**src/rtl/retire_buffer_pkg.sv**
```systemverilog
// Shared types for the retire path: register index and one retire-buffer entry.
package retire_buffer_pkg;

  localparam int RETIRE_ID_WIDTH = 20;

  typedef logic [4:0] MipsReg;

  typedef struct packed {
    logic                       valid;
    logic                       done;
    logic [RETIRE_ID_WIDTH-1:0] id;
    logic                       uses_rw;
    MipsReg                     rw_addr;
    logic [31:0]                rw_data;
  } RetireEntry;

endpackage

```
**src/rtl/retire_entry_array.sv**
```systemverilog
// DEPTH x RetireEntry store: alloc write, completion write, head clear, flush-all; head and completion lookups are combinational.
// Writes land on the rising edge. This module never stalls; all arbitration is done by the parent.
module retire_entry_array
  import retire_buffer_pkg::*;
#(
  parameter int DEPTH = 8,
  localparam int IDX  = $clog2(DEPTH)
) (
  input  logic                       i_clk,
  input  logic                       i_rst,
  input  logic                       i_flush,
  input  logic                       i_alloc_en,
  input  logic [IDX-1:0]             i_alloc_idx,
  input  logic [RETIRE_ID_WIDTH-1:0] i_alloc_id,
  input  logic                       i_cmpl_en,
  input  logic [IDX-1:0]             i_cmpl_idx,
  input  logic                       i_cmpl_uses_rw,
  input  MipsReg                     i_cmpl_rw_addr,
  input  logic [31:0]                i_cmpl_rw_data,
  input  logic                       i_clr_en,
  input  logic [IDX-1:0]             i_head_idx,
  output RetireEntry                 o_head_ent,
  output logic                       o_cmpl_open,
  output logic [RETIRE_ID_WIDTH-1:0] o_cmpl_ent_id
);

  RetireEntry r_ent [DEPTH];

  assign o_head_ent    = r_ent[i_head_idx];
  assign o_cmpl_open   = r_ent[i_cmpl_idx].valid && !r_ent[i_cmpl_idx].done;
  assign o_cmpl_ent_id = r_ent[i_cmpl_idx].id;

  // The three write ports never target the same live entry, so their order here is irrelevant.
  always_ff @(posedge i_clk) begin
    if (i_rst) begin
      for (int i = 0; i < DEPTH; i++) r_ent[i] <= '0;
    end else if (i_flush) begin
      for (int i = 0; i < DEPTH; i++) begin
        r_ent[i].valid <= 1'b0;
        r_ent[i].done  <= 1'b0;
      end
    end else begin
      if (i_alloc_en) begin
        r_ent[i_alloc_idx].valid   <= 1'b1;
        r_ent[i_alloc_idx].done    <= 1'b0;
        r_ent[i_alloc_idx].id      <= i_alloc_id;
        r_ent[i_alloc_idx].uses_rw <= 1'b0;
        r_ent[i_alloc_idx].rw_addr <= '0;
        r_ent[i_alloc_idx].rw_data <= '0;
      end
      if (i_cmpl_en) begin
        r_ent[i_cmpl_idx].done    <= 1'b1;
        r_ent[i_cmpl_idx].uses_rw <= i_cmpl_uses_rw;
        r_ent[i_cmpl_idx].rw_addr <= i_cmpl_rw_addr;
        r_ent[i_cmpl_idx].rw_data <= i_cmpl_rw_data;
      end
      if (i_clr_en) begin
        r_ent[i_head_idx].valid <= 1'b0;
        r_ent[i_head_idx].done  <= 1'b0;
      end
    end
  end

endmodule

```
**src/rtl/retire_buffer.sv**
```systemverilog
// In-order retire buffer: grants ids at decode, accepts completions in any order, retires in order to write-back.
// Write-back two cycles after the head completes (one with RETIRE_BYPASS_EN); alloc stalls when full or flushing.
module retire_buffer
  import retire_buffer_pkg::*;
#(
  parameter int DEPTH    = 8,
  parameter int ID_WIDTH = RETIRE_ID_WIDTH
) (
  input  logic                     clk,
  input  logic                     rst,
  input  logic                     flush,
  input  logic                     alloc_valid,
  output logic                     alloc_ready,
  output logic [ID_WIDTH-1:0]      alloc_id,
  input  logic                     cmpl_valid,
  input  logic [ID_WIDTH-1:0]      cmpl_id,
  input  logic                     cmpl_uses_rw,
  input  logic [4:0]               cmpl_rw_addr,
  input  logic [31:0]              cmpl_rw_data,
  output logic                     cmpl_err,
  output logic                     retire_valid,
  output logic [ID_WIDTH-1:0]      retire_id,
  output logic                     wb_uses_rw,
  output logic [4:0]               wb_rw_addr,
  output logic [31:0]              wb_rw_data,
  output logic [$clog2(DEPTH):0]   count
);

  localparam int IDX = $clog2(DEPTH);
  localparam logic [IDX:0] CNT_FULL = (IDX+1)'(DEPTH);

  logic [IDX-1:0]             r_head, r_tail;
  logic [IDX:0]               r_count;
  logic [ID_WIDTH-1:0]        r_next_id;
  logic                       r_retire_valid, r_wb_uses_rw, r_cmpl_err;
  logic [ID_WIDTH-1:0]        r_retire_id;
  MipsReg                     r_wb_rw_addr;
  logic [31:0]                r_wb_rw_data;

  RetireEntry                 w_head_ent;
  logic                       w_cmpl_open;
  logic [RETIRE_ID_WIDTH-1:0] w_cmpl_ent_id;
  logic [IDX-1:0]             w_cmpl_idx;
  logic                       w_alloc_fire, w_cmpl_hit, w_head_done, w_bypass;
  logic                       w_retire, w_cmpl_wr;
  logic                       w_ret_uses_rw;
  MipsReg                     w_ret_addr;
  logic [31:0]                w_ret_data;

  assign w_cmpl_idx   = cmpl_id[IDX-1:0];
  assign alloc_ready  = (r_count < CNT_FULL) && !flush;
  assign alloc_id     = r_next_id;
  assign w_alloc_fire = alloc_valid && alloc_ready;

  assign w_cmpl_hit  = cmpl_valid && w_cmpl_open && (w_cmpl_ent_id == RETIRE_ID_WIDTH'(cmpl_id));
  assign w_head_done = w_head_ent.valid && w_head_ent.done;

`ifdef RETIRE_BYPASS_EN
  // Live entries are contiguous from head, so an open hit at the head index is the head itself.
  assign w_bypass = w_cmpl_hit && (w_cmpl_idx == r_head);
`else
  assign w_bypass = 1'b0;
`endif

  assign w_retire      = w_head_done || w_bypass;
  assign w_cmpl_wr     = w_cmpl_hit && !w_bypass && !flush;
  assign w_ret_uses_rw = w_bypass ? cmpl_uses_rw : w_head_ent.uses_rw;
  assign w_ret_addr    = w_bypass ? cmpl_rw_addr : w_head_ent.rw_addr;
  assign w_ret_data    = w_bypass ? cmpl_rw_data : w_head_ent.rw_data;

  retire_entry_array #(.DEPTH(DEPTH)) u_entries (
    .i_clk          (clk),
    .i_rst          (rst),
    .i_flush        (flush),
    .i_alloc_en     (w_alloc_fire),
    .i_alloc_idx    (r_tail),
    .i_alloc_id     (RETIRE_ID_WIDTH'(r_next_id)),
    .i_cmpl_en      (w_cmpl_wr),
    .i_cmpl_idx     (w_cmpl_idx),
    .i_cmpl_uses_rw (cmpl_uses_rw),
    .i_cmpl_rw_addr (cmpl_rw_addr),
    .i_cmpl_rw_data (cmpl_rw_data),
    .i_clr_en       (w_retire),
    .i_head_idx     (r_head),
    .o_head_ent     (w_head_ent),
    .o_cmpl_open    (w_cmpl_open),
    .o_cmpl_ent_id  (w_cmpl_ent_id)
  );

  always_ff @(posedge clk) begin
    if (rst) begin
      r_head         <= '0;
      r_tail         <= '0;
      r_count        <= '0;
      r_next_id      <= '0;
      r_retire_valid <= 1'b0;
      r_retire_id    <= '0;
      r_wb_uses_rw   <= 1'b0;
      r_wb_rw_addr   <= '0;
      r_wb_rw_data   <= '0;
      r_cmpl_err     <= 1'b0;
    end else begin
      // Outputs are single-cycle pulses; zero unless reloaded below.
      r_retire_valid <= 1'b0;
      r_retire_id    <= '0;
      r_wb_uses_rw   <= 1'b0;
      r_wb_rw_addr   <= '0;
      r_wb_rw_data   <= '0;
      r_cmpl_err     <= 1'b0;
      if (flush) begin
        r_head  <= r_tail;
        r_count <= '0;
      end else begin
        if (w_alloc_fire) begin
          r_tail    <= r_tail + 1'b1;
          r_next_id <= r_next_id + 1'b1;
        end
        if (w_retire) begin
          r_head         <= r_head + 1'b1;
          r_retire_valid <= 1'b1;
          r_retire_id    <= ID_WIDTH'(w_head_ent.id);
          r_wb_uses_rw   <= w_ret_uses_rw;
          r_wb_rw_addr   <= w_ret_addr;
          r_wb_rw_data   <= w_ret_data;
        end
        r_cmpl_err <= cmpl_valid && !w_cmpl_hit;
        case ({w_alloc_fire, w_retire})
          2'b10:   r_count <= r_count + 1'b1;
          2'b01:   r_count <= r_count - 1'b1;
          default: ;
        endcase
      end
    end
  end

  assign retire_valid = r_retire_valid;
  assign retire_id    = r_retire_id;
  assign wb_uses_rw   = r_wb_uses_rw;
  assign wb_rw_addr   = r_wb_rw_addr;
  assign wb_rw_data   = r_wb_rw_data;
  assign cmpl_err     = r_cmpl_err;
  assign count        = r_count;

endmodule
```
**config.mk**
```make
export PLATFORM = ihp-sg13g2
export DESIGN_NAME = retire_buffer
export DESIGN_NICKNAME = d
export VERILOG_FILES = /design/src/rtl/retire_buffer_pkg.sv /design/src/rtl/retire_entry_array.sv /design/src/rtl/retire_buffer.sv
export SDC_FILE = /design/constraint.sdc
export NUM_CORES = 1
export LEC_CHECK = 0
export ABC_AREA = 0
export BUFFER_PORTS_ARGS = -buffer_cell sg13g2_buf_4
export CAP_MARGIN = 10
export CORE_MARGIN = 22
export CORE_UTILIZATION = 55
export DETAILED_ROUTE_END_ITERATION = 7
export MAX_ROUTING_LAYER = Metal4
export PLACE_DENSITY_LB_ADDON = 0.15
export REMOVE_ABC_BUFFERS = 1
export SLEW_MARGIN = 25
export SYNTH_ARGS = -nofsm -noshare
export SYNTH_HDL_FRONTEND = slang
export SYNTH_SLANG_ARGS = --single-unit
```
**constraint.sdc**
```tcl
create_clock -name clk -period 2.35 [get_ports clk]
set_clock_uncertainty 0.15 [all_clocks]
set_input_delay 0.47 -clock clk [delete_from_list [all_inputs] [get_ports clk]]
set_output_delay 0.47 -clock clk [all_outputs]
set_load 0.01 [all_outputs]
```
== Yosys cells after proc, flatten, opt, wreduce, memory -nomap -nowiden ==
Memories as Yosys holds them, arrays and structs flattened. A register that Yosys moved wholly into a read port is not among the register bits.
Index checks and enable logic that the tools add are counted.
Operators by class
  add/subtract/negate cells: 5
  equal/unequal tests: 3
  reductions and logical operators: 19
  order comparisons: 1
  bitwise logic cells: 18
  mux-type cells: 47
Operators with widths (count)
  two-way mux 60 bit: 3
  OR reduction 60 bit: 3
  two-way mux 1 bit: 33
  two-way mux 3 bit: 9
  adder 20 x 1 -> 20 bit, second input constant: 1
  equality test 20 bit: 1
  OR 1 bit: 16
  logical AND 1 bit: 8
  one-hot mux 4 bit (2 select lines): 1
  adder 3 x 1 -> 3 bit, second input constant: 2
  adder 4 x 1 -> 4 bit, second input constant: 1
  less-than comparator 4 bit, second input constant: 1
  two-way mux 4 bit: 1
  nonzero test 2 bit: 2
  subtractor 4 x 1 -> 4 bit, second input constant: 1
  zero test 1 bit: 3
  OR reduction 3 bit: 1
  equality test 2 x 1 -> 1 bit, second input constant: 1
  equality test 2 bit, second input constant: 1
  inverter 1 bit: 2
  AND reduction 2 bit: 1
  OR reduction 2 bit: 1
Word-level totals
  output and inout bits: 85
  memory bits (writable): 480
  register bits after elaboration: 90
  memories kept: 1
Memory list
  u_entries.r_ent: words 8, bits a word 60, rd ports 2, clocked after Yosys merged registers in 1, wr ports 8, line retire_entry_array.sv:27  | RetireEntry r_ent [DEPTH];

== Logic depth before layout (Yosys ltp) ==
Gate-level depths: netlist of run 1.
An unclocked memory read counts as a cell.
  word-level depth: 12
  gate-level depth with buffers: 15
  depth with buffers taken out: 8

== Modules after synthesis ==
From an unflattened synthesis of run 1, not the netlist that was laid out.
Second synthesis, totals
  cells, all modules: 3146
  area total of the unflattened synthesis: 55384.6 µm²
Modules (own cells, without submodules)
  retire_entry_array: area each 48577.0 µm², cells each 2818, instances 1
  retire_buffer: area each 6807.6 µm², cells each 328, instances 1

== Worst setup path before layout of run 1 ==
Ideal clock, no wire load.
  path kind: input to register
  start: input port cmpl_id[2]
  end: memory u_entries.r_ent[1][0] in the netlist's numbering
  buffers on the path: 6
  setup slack: 0.052 ns
  arrival time: 2.030 ns
  setup time: 0.118 ns
  stages on the path: 14
  data required time: 2.082 ns
  path through: buf_8 -> buf_16 -> mux2_1 -> a22oi_1 -> nor3_1 -> or4_1 -> or4_1 -> nor4_1 -> buf_2 -> nand3_1 -> buf_4 -> buf_8 -> buf_16 -> mux2_1
RTL lines
  start: declaration: line retire_buffer.sv:16  | input logic [ID_WIDTH-1:0] cmpl_id,
  end: declaration: line retire_entry_array.sv:27

==> flow_summary.json, run 1 <==
{
  "status": "finished, violations left",
  "violations": "max-fanout violations, negative setup slack",
  "netlist_instances": 2591,
  "clk_latency_ns": 0.34,
  "synth_compound_area_share_pct": 5.199,
  "endpoint_kind": "flop",
  "ys_types": 37,
  "synth.area.mux_share_pct": 21.52,
  "core_um2": 96860,
  "critPathRequiredTime_ns": 2.41,
  "num-nets-final": 3607,
  "max_slew_margin_pct": 70.68,
  "die_width_um": 357.0,
  "ctsHtreeMaxLevel": 4,
  "drv_slew": 0,
  "ir_drop_mv": 10.40,
  "setup_violations": 286,
  "grt_usage_pct": 15.45,
  "drive_gt1_share_pct": 11.77,
  "regArea_um2": 28070,
  "ios": 148,
  "dp_slack_ns": -0.6040,
  "post-route-period-util_pct": 104.1,
  "grt_pass1_vias": 22100,
  "drc_errors": 0,
  "dieArea_um2": 127500,
  "port_buffers": 147,
  "grt_antenna_before_repair": 0,
  "fmax_mhz": 408.7,
  "drv_cap": 0,
  "drtPass1Iterations": 5,
  "synth_xor_area_share_pct": 1.077,
  "cellPowerDensity_nw_per_um2": 342.6,
  "layoutNonFillerInstCount": 3551,
  "clock-sinks": 573,
  "synthTopCellsByArea": "dfrbpq_1, mux2_1, mux4_1",
  "avgViaCountPerCell": 5.942,
  "final.min_clock_period_ns": 2.447,
  "fillers": 4233,
  "worst-setup-path-type": "in2reg",
  "drt_iter0_drc": 1150,
  "overflow": 0,
  "rows": 82,
  "n_tap_cell": 0,
  "cts_buffers": 89,
  "initial_core_util_pct": 55.64,
  "path_clk_slew_ns": 0.02,
  "clk_path_buf_depth": 3,
  "drv_fanout": 1,
  "rsz0062_at_grt": "yes",
  "placed_cells": 3422,
  "avgSynthCellArea_um2": 20.80,
  "antenna_cells": 0,
  "most-common-layout-cells": "dfrbpq_1, tiehi, mux2_1",
  "wl_um": 111800,
  "critPathLaunchType": "input port",
  "power_mw": 23.00,
  "multi_input_area_um2": 22630,
  "grt_max_degree": 17,
  "vias": 21100,
  "cp.arrival_ns": 2.51,
  "setup_slack_ns": -0.09665,
  "yosys_warnings": 1,
  "grt_pass1_wl_um": 166800,
  "yosysTopAreaCell": "dfrbpq_1",
  "cts_root_buffer": "buf_16",
  "cts_tree": "built",
  "wl_per_cell_um": 31.47,
  "ys_ff_latch": 573,
  "syn2layout_area_growth_pct": 24.59,
  "synth-seq-area-share_pct": 52.09,
  "synth_comb_area_leader": "multiplexers",
  "syn_area_um2": 53890,
  "leakage_nw": 2360,
  "synth-simple-area-share_pct": 14.13,
  "hold_viol": 0,
  "yosysTopAreaCellShare_pct": 52.09,
  "hold_path_class": "reg2reg",
  "worstMarginPinSlew_ns": 0.7352,
  "postRouteAntennaNets": 0,
  "path_max_fanout": 8,
  "hpwl_um": 84380,
  "die_height_um": 357.0,
  "gp_congestion": 0.6383
}
metal layers:
metal	part of all wire [%]	vias to the layer above	wire, µm	global-route usage [%]
Metal5	0	-	0	-
Metal4	2.8	0	3110	0.1095
Metal3	44	488	49100	17.98
Metal2	53	9775	59550	27.61
Metal1	-	10840	-	-
sequential cells by signal, indices dropped and copies added (netlist names), named ones only:
signal,flops
u_entries.r_ent,480
wb_rw_data,32
alloc_id,20
count,4
retire_id,20
retire_valid,1
wb_uses_rw,1
r_tail,3
cmpl_err,1
wb_rw_addr,5
r_head,3
cell usage after synthesis:
cell type,instances
dfrbpq_1,573
mux2_1,364
and2_1,326
buf_1,208
o21ai_1,140
nand2_1,138
mux4_1,131
nand2b_1,122
nor2_1,114
nor2b_1,92
a21oi_1,85
a22oi_1,46
inv_1,33
nand3_1,31
buf_4,30
xnor2_1,25
buf_2,19
buf_8,17
xor2_1,15
nand3b_1,14
a221oi_1,11
buf_16,11
a21o_1,8
nand4_1,7
nor3_1,7
or3_1,5
nor4_1,4
nor4_2,3
and3_1,2
and4_1,2
or4_1,2
inv_2,1
inv_4,1
nor2_2,1
nor2b_2,1
or2_1,1
tiehi,1
what timing repair did:
action                     CTS  global route
pin swaps                   12            21
resized for setup           34            94
hold buffers                 0             0
setup endpoints to repair  312           309
setup buffers               10            23
worst max-delay path: stages:
cell and delay (ns):
buf_8 0.08, buf_8 0.09, buf_4 0.10, buf_2 0.09, nor2b_2 0.13, a22oi_1 0.11
and4_1 0.14, buf_1 0.07, a22oi_1 0.09, nand4_1 0.17, buf_4 0.14, nor4_2 0.21
nand3_1 0.16, buf_2 0.13, buf_8 0.10, buf_8 0.09, mux2_1 0.14
power by group:
part,switching (mW),internal (mW)
clock network,3.00,6.02
registers,0.00721,13.2
logic,0.438,0.309
total,3.44,19.6
cells by family (layout without fill, tap and decap cells):
family / after synthesis / in the layout
buffers and inverters: 320 / 708
multiplexers: 495 / 495
AO/OA/AOI/OAI: 290 / 290
AND/OR/NAND/NOR: 872 / 872
XOR/XNOR: 40 / 40
flip-flops: 573 / 573
other: 1 / 573
layout make-up:
cell class,count,area share (%)
clock buffers,98,6.589
multi-input cells,1697,33.71
repair buffers,575,11.40
inverters,35,0.2946
flip-flops and latches,573,41.81
tie cells,573,6.194
through the flow:
stage	instance area (µm²)	hold WS (ns)	util, %	setup TNS [ns]
finish	67140	0.1656	69.32	-10.98
global route	67140	0.1029	69.32	-19.76
CTS	65750	0.1309	67.89	0
detailed placement	61020	0.1522	63.00	-166.17
global placement	61020	0.1486	63.00	-130.88
floorplan	55020	0.1314	-	-678.86
final timing paths:
path | from | endpoint | slack (ns) | cells after the start
setup reg to reg | u_entries.r_ent[6][56]$_SDFFCE_PN0P_ | u_entries.r_ent[3][58]$_SDFF_PP0_ | 0.05 | 14
hold reg to reg | u_entries.r_ent[5][47]$_SDFFCE_PN0P_ | u_entries.r_ent[5][47]$_SDFFCE_PN0P_ | 0.17 | 2
hold / removal | u_entries.r_ent[5][47]$_SDFFCE_PN0P_ | u_entries.r_ent[5][47]$_SDFFCE_PN0P_ | 0.17 | 2
setup / recovery | cmpl_id[2] | u_entries.r_ent[4][28]$_DFFE_PP_ | -0.1 | 17
Note: power is estimated with default switching activity, not from simulation.
==> inputs of run 2 (changes only) <==
RECOVER_POWER = 100   (was default)
SLEW_MARGIN = 20   (was 25)
==> flow_summary.json, run 2 (same netlist as run 1, synthesis figures left out) <==
{
  "wl_metal3_um": 49160,
  "wl_um": 111800,
  "clk_path_buf_depth": 3,
  "drc_errors": 0,
  "critPathLaunchType": "input port",
  "cp.arrival_ns": 2.53,
  "gp_congestion": 0.6383,
  "stdcell_area_um2": 66610,
  "initial_core_util_pct": 55.64,
  "die_height_um": 357.0,
  "drv_cap": 0,
  "grt_pass1_wl_um": 166800,
  "num-nets-final": 3607,
  "n_tap_cell": 0,
  "fillers": 4283,
  "critPathRequiredTime_ns": 2.41,
  "fmax_mhz": 404.5,
  "regMostFlops": "u_entries.r_ent",
  "most-common-layout-cells": "dfrbpq_1, tiehi, mux2_1",
  "dieArea_um2": 127500,
  "ios": 148,
  "dr_wl_metal4_um": 3265,
  "hold_viol": 0,
  "clock-sinks": 573,
  "cts_root_buffer": "buf_16",
  "ir_drop_mv": 10.33,
  "leakage_nw": 2367,
  "grt_max_degree": 17,
  "worst-setup-path-type": "in2reg",
  "violations": "max-fanout violations, negative setup slack",
  "drv_slew": 0,
  "path_clk_slew_ns": 0.03,
  "syn2layout_area_growth_pct": 23.61,
  "die_width_um": 357.0,
  "port_buffers": 147,
  "path_max_fanout": 8,
  "rsz0062_at_grt": "yes",
  "drtPass1Iterations": 5,
  "endpoint_kind": "flop",
  "power_mw": 23.00,
  "setup_slack_ns": -0.1221,
  "wl_per_cell_um": 31.49,
  "postRouteAntennaNets": 0,
  "drt_iter0_drc": 1295,
  "multi_input_area_um2": 22630,
  "post-route-period-util_pct": 105.2,
  "hpwl_um": 84380,
  "drv_fanout": 1,
  "worstMarginPinSlew_ns": 0.7817,
  "grt_antenna_before_repair": 0,
  "cellPowerDensity_nw_per_um2": 345.3,
  "overflow": 0,
  "setup_violations": 305,
  "place_area_um2": 61020,
  "hold_path_class": "reg2reg",
  "grt_pass1_vias": 22100,
  "core_um2": 96860,
  "status": "finished, violations left",
  "grt_usage_pct": 15.45,
  "metal2Wirelength_um": 59390,
  "antenna_cells": 0,
  "rows": 82,
  "drive_gt1_share_pct": 8.983,
  "hold_buffers": 0,
  "cts_buffers": 89,
  "avgViaCountPerCell": 5.931,
  "final.min_clock_period_ns": 2.472,
  "largest_reg_flops": 480,
  "max_slew_margin_pct": 68.83,
  "ctsHtreeMaxLevel": 4,
  "vias": 21060,
  "cts_tree": "built",
  "regArea_um2": 28070,
  "clk_latency_ns": 0.34
}
==> run 2: cell count changes in the layout (fill, tap and decap cells not counted), sizes merged <==
cell	previous run	this run
dlygate4sd2	0	32
buf	673	641
==> run 2: layout make-up <==
cell class / instances / share of cell area (%)
inverter: 35 / 0.2969
tie: 573 / 6.243
timing repair buffer: 575 / 10.71
multi-input combinational: 1697 / 33.97
sequential: 573 / 42.14
clock buffer: 98 / 6.641
==> run 2: where the power goes <==
part	internal, mW	switching (mW)	total (mW)
combinational	0.306	0.436	0.742
clock	6.02	3.00	9.02
sequential	13.2	0.00720	13.2
==> run 2: metal layers <==
layer | GRT usage, % | up-vias | share of wire, %
Metal4 | 0.1095 | 0 | 2.9
Metal3 | 17.98 | 498 | 44
Metal5 | - | - | 0
Metal2 | 27.61 | 9729 | 53
Metal1 | - | 10840 | -
==> run 2: stage by stage <==
step           cells  TNS, ns  util, %  hold WS (ns)  setup slack, ns
3_5_place_dp    3422  -166.17    63.00        0.1522          -0.6040
3_3_place_gp    3422  -130.88    63.00        0.1486          -0.5095
5_1_grt         3551   -20.90    68.77        0.1192          -0.1544
6_report        3551   -16.97    68.77        0.1652          -0.1221
4_1_cts         3530        0    67.89        0.1309         0.002936
2_1_floorplan   2878  -678.86        -        0.1314           -3.274
==> run 2: path summary, 6_finish.rpt <==
check                                            start                                    to  slack (ns)  cells after the start
setup reg to reg  u_entries.r_ent[7][57]$_SDFFCE_PN0P_      u_entries.r_ent[4][28]$_DFFE_PP_        0.02                     12
hold / removal    u_entries.r_ent[5][51]$_SDFFCE_PN0P_  u_entries.r_ent[5][51]$_SDFFCE_PN0P_        0.17                      2
hold reg to reg   u_entries.r_ent[5][51]$_SDFFCE_PN0P_  u_entries.r_ent[5][51]$_SDFFCE_PN0P_        0.17                      2
setup / recovery                            cmpl_id[2]      u_entries.r_ent[4][28]$_DFFE_PP_       -0.12                     17
==> run 2: repair_timing <==
item | in CTS | in global routing
gates resized for setup | 34 | 94
setup buffers | 10 | 23
hold endpoints to repair | 0 | 0
pin swaps | 12 | 21
endpoints found under the setup margin | 312 | 309
==> run 2: critical path, stage by stage <==
cell and delay, ns:
buf_8 0.08, buf_8 0.09, buf_4 0.10, buf_2 0.09, nor2b_2 0.13, a22oi_1 0.10
and4_1 0.13, buf_1 0.07, a22oi_1 0.09, nand4_1 0.19, buf_4 0.14, nor4_2 0.22
nand3_1 0.17, buf_2 0.13, buf_8 0.10, buf_8 0.09, mux2_1 0.14
==> inputs of run 3 (changes only) <==
SETUP_SLACK_MARGIN = 0.3   (was default)
==> flow_summary.json, run 3 (same netlist as run 1, synthesis figures left out) <==
{
  "reg2regPathDepth": 13,
  "grt_max_degree": 17,
  "crit_chain": "buf_8 -> buf_8 -> mux2_1 -> mux4_1 -> or3_1 -> a22oi_1 -> nand4_1 -> buf_4 -> nor4_2 -> nand3_1 -> buf_2 -> buf_16 -> buf_8 -> buf_16 -> mux2_1",
  "avgViaCountPerCell": 5.949,
  "setup_violations": 305,
  "drt_iter0_drc": 1193,
  "ctsHtreeMaxLevel": 4,
  "reg2reg_from": "u_entries.r_ent[7][57]$_SDFFCE_PN0P_",
  "fin_util_pct": 69.27,
  "status": "finished, violations left",
  "rsz0062_at_grt": "yes",
  "drc_errors": 0,
  "clk_path_buf_depth": 3,
  "grt_usage_pct": 15.58,
  "cts_tree": "built",
  "cp.arrival_ns": 2.59,
  "post-route-period-util_pct": 107.1,
  "grt_antenna_before_repair": 0,
  "n_tap_cell": 0,
  "antenna_cells": 0,
  "path_max_fanout": 7,
  "port_buffers": 147,
  "hold_viol": 0,
  "most-common-layout-cells": "tiehi, dfrbpq_1, mux2_1",
  "multi_input_area_um2": 22640,
  "clock-sinks": 573,
  "die_height_um": 357.0,
  "fillers": 4218,
  "metal2Wirelength_um": 59800,
  "vias": 21200,
  "endpoint_kind": "flop",
  "critPathRequiredTime_ns": 2.42,
  "final.min_clock_period_ns": 2.518,
  "hold_depth": 2,
  "r2r-end": "u_entries.r_ent[4][25]$_DFFE_PP_",
  "syn2layout_area_growth_pct": 24.51,
  "r2r_slack_ns": -0.05,
  "hp-start": "u_entries.r_ent[5][47]$_SDFFCE_PN0P_",
  "rows": 82,
  "drv_fanout": 1,
  "cpMostUsedCell": "buf_8",
  "placed_cells": 3422,
  "regArea_um2": 28070,
  "postRouteAntennaNets": 0,
  "setup_slack_ns": -0.1677,
  "cts_root_buffer": "buf_16",
  "drtPass1Iterations": 5,
  "cellPowerDensity_nw_per_um2": 342.8,
  "fmax_mhz": 397.2,
  "wl_um": 112600,
  "worstMarginPinSlew_ns": 0.7442,
  "regMostFlops": "u_entries.r_ent",
  "ir_drop_mv": 9.683,
  "worst-setup-path-type": "in2reg",
  "ios": 148,
  "hold_buffers": 0,
  "hold_path_class": "reg2reg",
  "final_common_cell": "tiehi",
  "power_mw": 23.00,
  "wl_metal3_um": 49060,
  "drv_cap": 0,
  "path_delay_family": "simple AND/OR/NAND/NOR gates",
  "crit_buf_inv": 7,
  "cts_buffers": 89,
  "hpwl_um": 84380,
  "grt_pass1_vias": 22230,
  "overflow": 0,
  "path_clk_slew_ns": 0.03,
  "dr_wl_metal4_um": 3737,
  "wl_per_cell_um": 31.59,
  "num-nets-final": 3620,
  "drive_gt1_share_pct": 9.231,
  "core_um2": 96860,
  "leakage_nw": 2354,
  "worstSetupStartpoint": "cmpl_id[2]",
  "critPathLaunchType": "input port",
  "slowest_stage": "mux4_1",
  "slowest_delay_ns": 0.24,
  "maxUsedRoutingLayer": "Metal4",
  "violations": "max-fanout violations, negative setup slack",
  "initial_core_util_pct": 55.64,
  "worstHoldEndpoint": "u_entries.r_ent[5][47]$_SDFFCE_PN0P_",
  "clk_latency_ns": 0.35,
  "die_width_um": 357.0,
  "dieArea_um2": 127500,
  "max_slew_margin_pct": 70.32,
  "layoutNonFillerInstCount": 3564,
  "grt_pass1_wl_um": 168200,
  "drv_slew": 0,
  "gp_congestion": 0.6383,
  "largest_reg_flops": 480
}
## run 3: layer usage
| metal | vias up | global-route usage [%] |
|---|---|---|
| Metal1 | 10850 | - |
| Metal2 | 9824 | 27.86 |
| Metal3 | 525 | 18.05 |
| Metal4 | 0 | 0.2123 |
| Metal5 | - | - |
## run 3: worst max-delay path by stage
| stage | to | cells past startpoint | slack [ns] |
|---|---|---|---|
| after floorplan | u_entries.r_ent[4][58]$_SDFF_PP0_ | 4 | -3.27 |
| final | u_entries.r_ent[4][25]$_DFFE_PP_ | 15 | -0.17 |
| after global placement | u_entries.r_ent[5][7]$_SDFFCE_PN0P_ | 16 | -0.51 |
| after CTS | u_entries.r_ent[4][31]$_DFFE_PP_ | 15 | 0.04 |
| after global routing | u_entries.r_ent[4][11]$_DFFE_PP_ | 18 | -0.21 |
| after detailed placement | u_entries.r_ent[5][14]$_SDFFCE_PN0P_ | 14 | -0.60 |
## run 3: where the power goes
group | total [mW] | internal [mW] | switching (mW)
registers | 13.2 | 13.2 | 0.00714
logic | 0.738 | 0.302 | 0.436
clock network | 9.03 | 6.02 | 3.00
## run 3: cell type report
cell class                      count  area share [%]
Multi-Input combinational cell   1697           33.74
Tie cell                          573           6.198
Sequential cell                   573           41.84
Inverter                           35          0.2948
Timing Repair Buffer              588           11.34
Clock buffer                       98           6.593
## run 3: repair_timing
action | in CTS | in global routing
resized for setup | 105 | 76
setup buffers | 27 | 17
pin swaps | 26 | 21
endpoints found under the setup margin | 318 | 373
## run 3: worst reg2reg max path, stage delays in order, from the launching register on
cell and delay (ns):
dfrbpq_1 0.20, mux2_1 0.13, mux4_1 0.24, or3_1 0.17, a22oi_1 0.14, nand4_1 0.22
buf_4 0.14, nor4_2 0.20, nand3_1 0.17, buf_2 0.15, buf_16 0.10, buf_8 0.08
buf_16 0.07, mux2_1 0.13
## run 3: per-stage QoR
step	instance area (µm²)	setup TNS (ns)	hold WS [ns]	worst slack, ns
after CTS	66760	0	0.1309	0.03978
after global routing	67100	-36.20	0.1332	-0.2052
after detailed placement	61020	-166.17	0.1522	-0.6040
after floorplan	55020	-678.86	0.1314	-3.274
after global placement	61020	-130.88	0.1486	-0.5095
final	67100	-26.68	0.1646	-0.1677
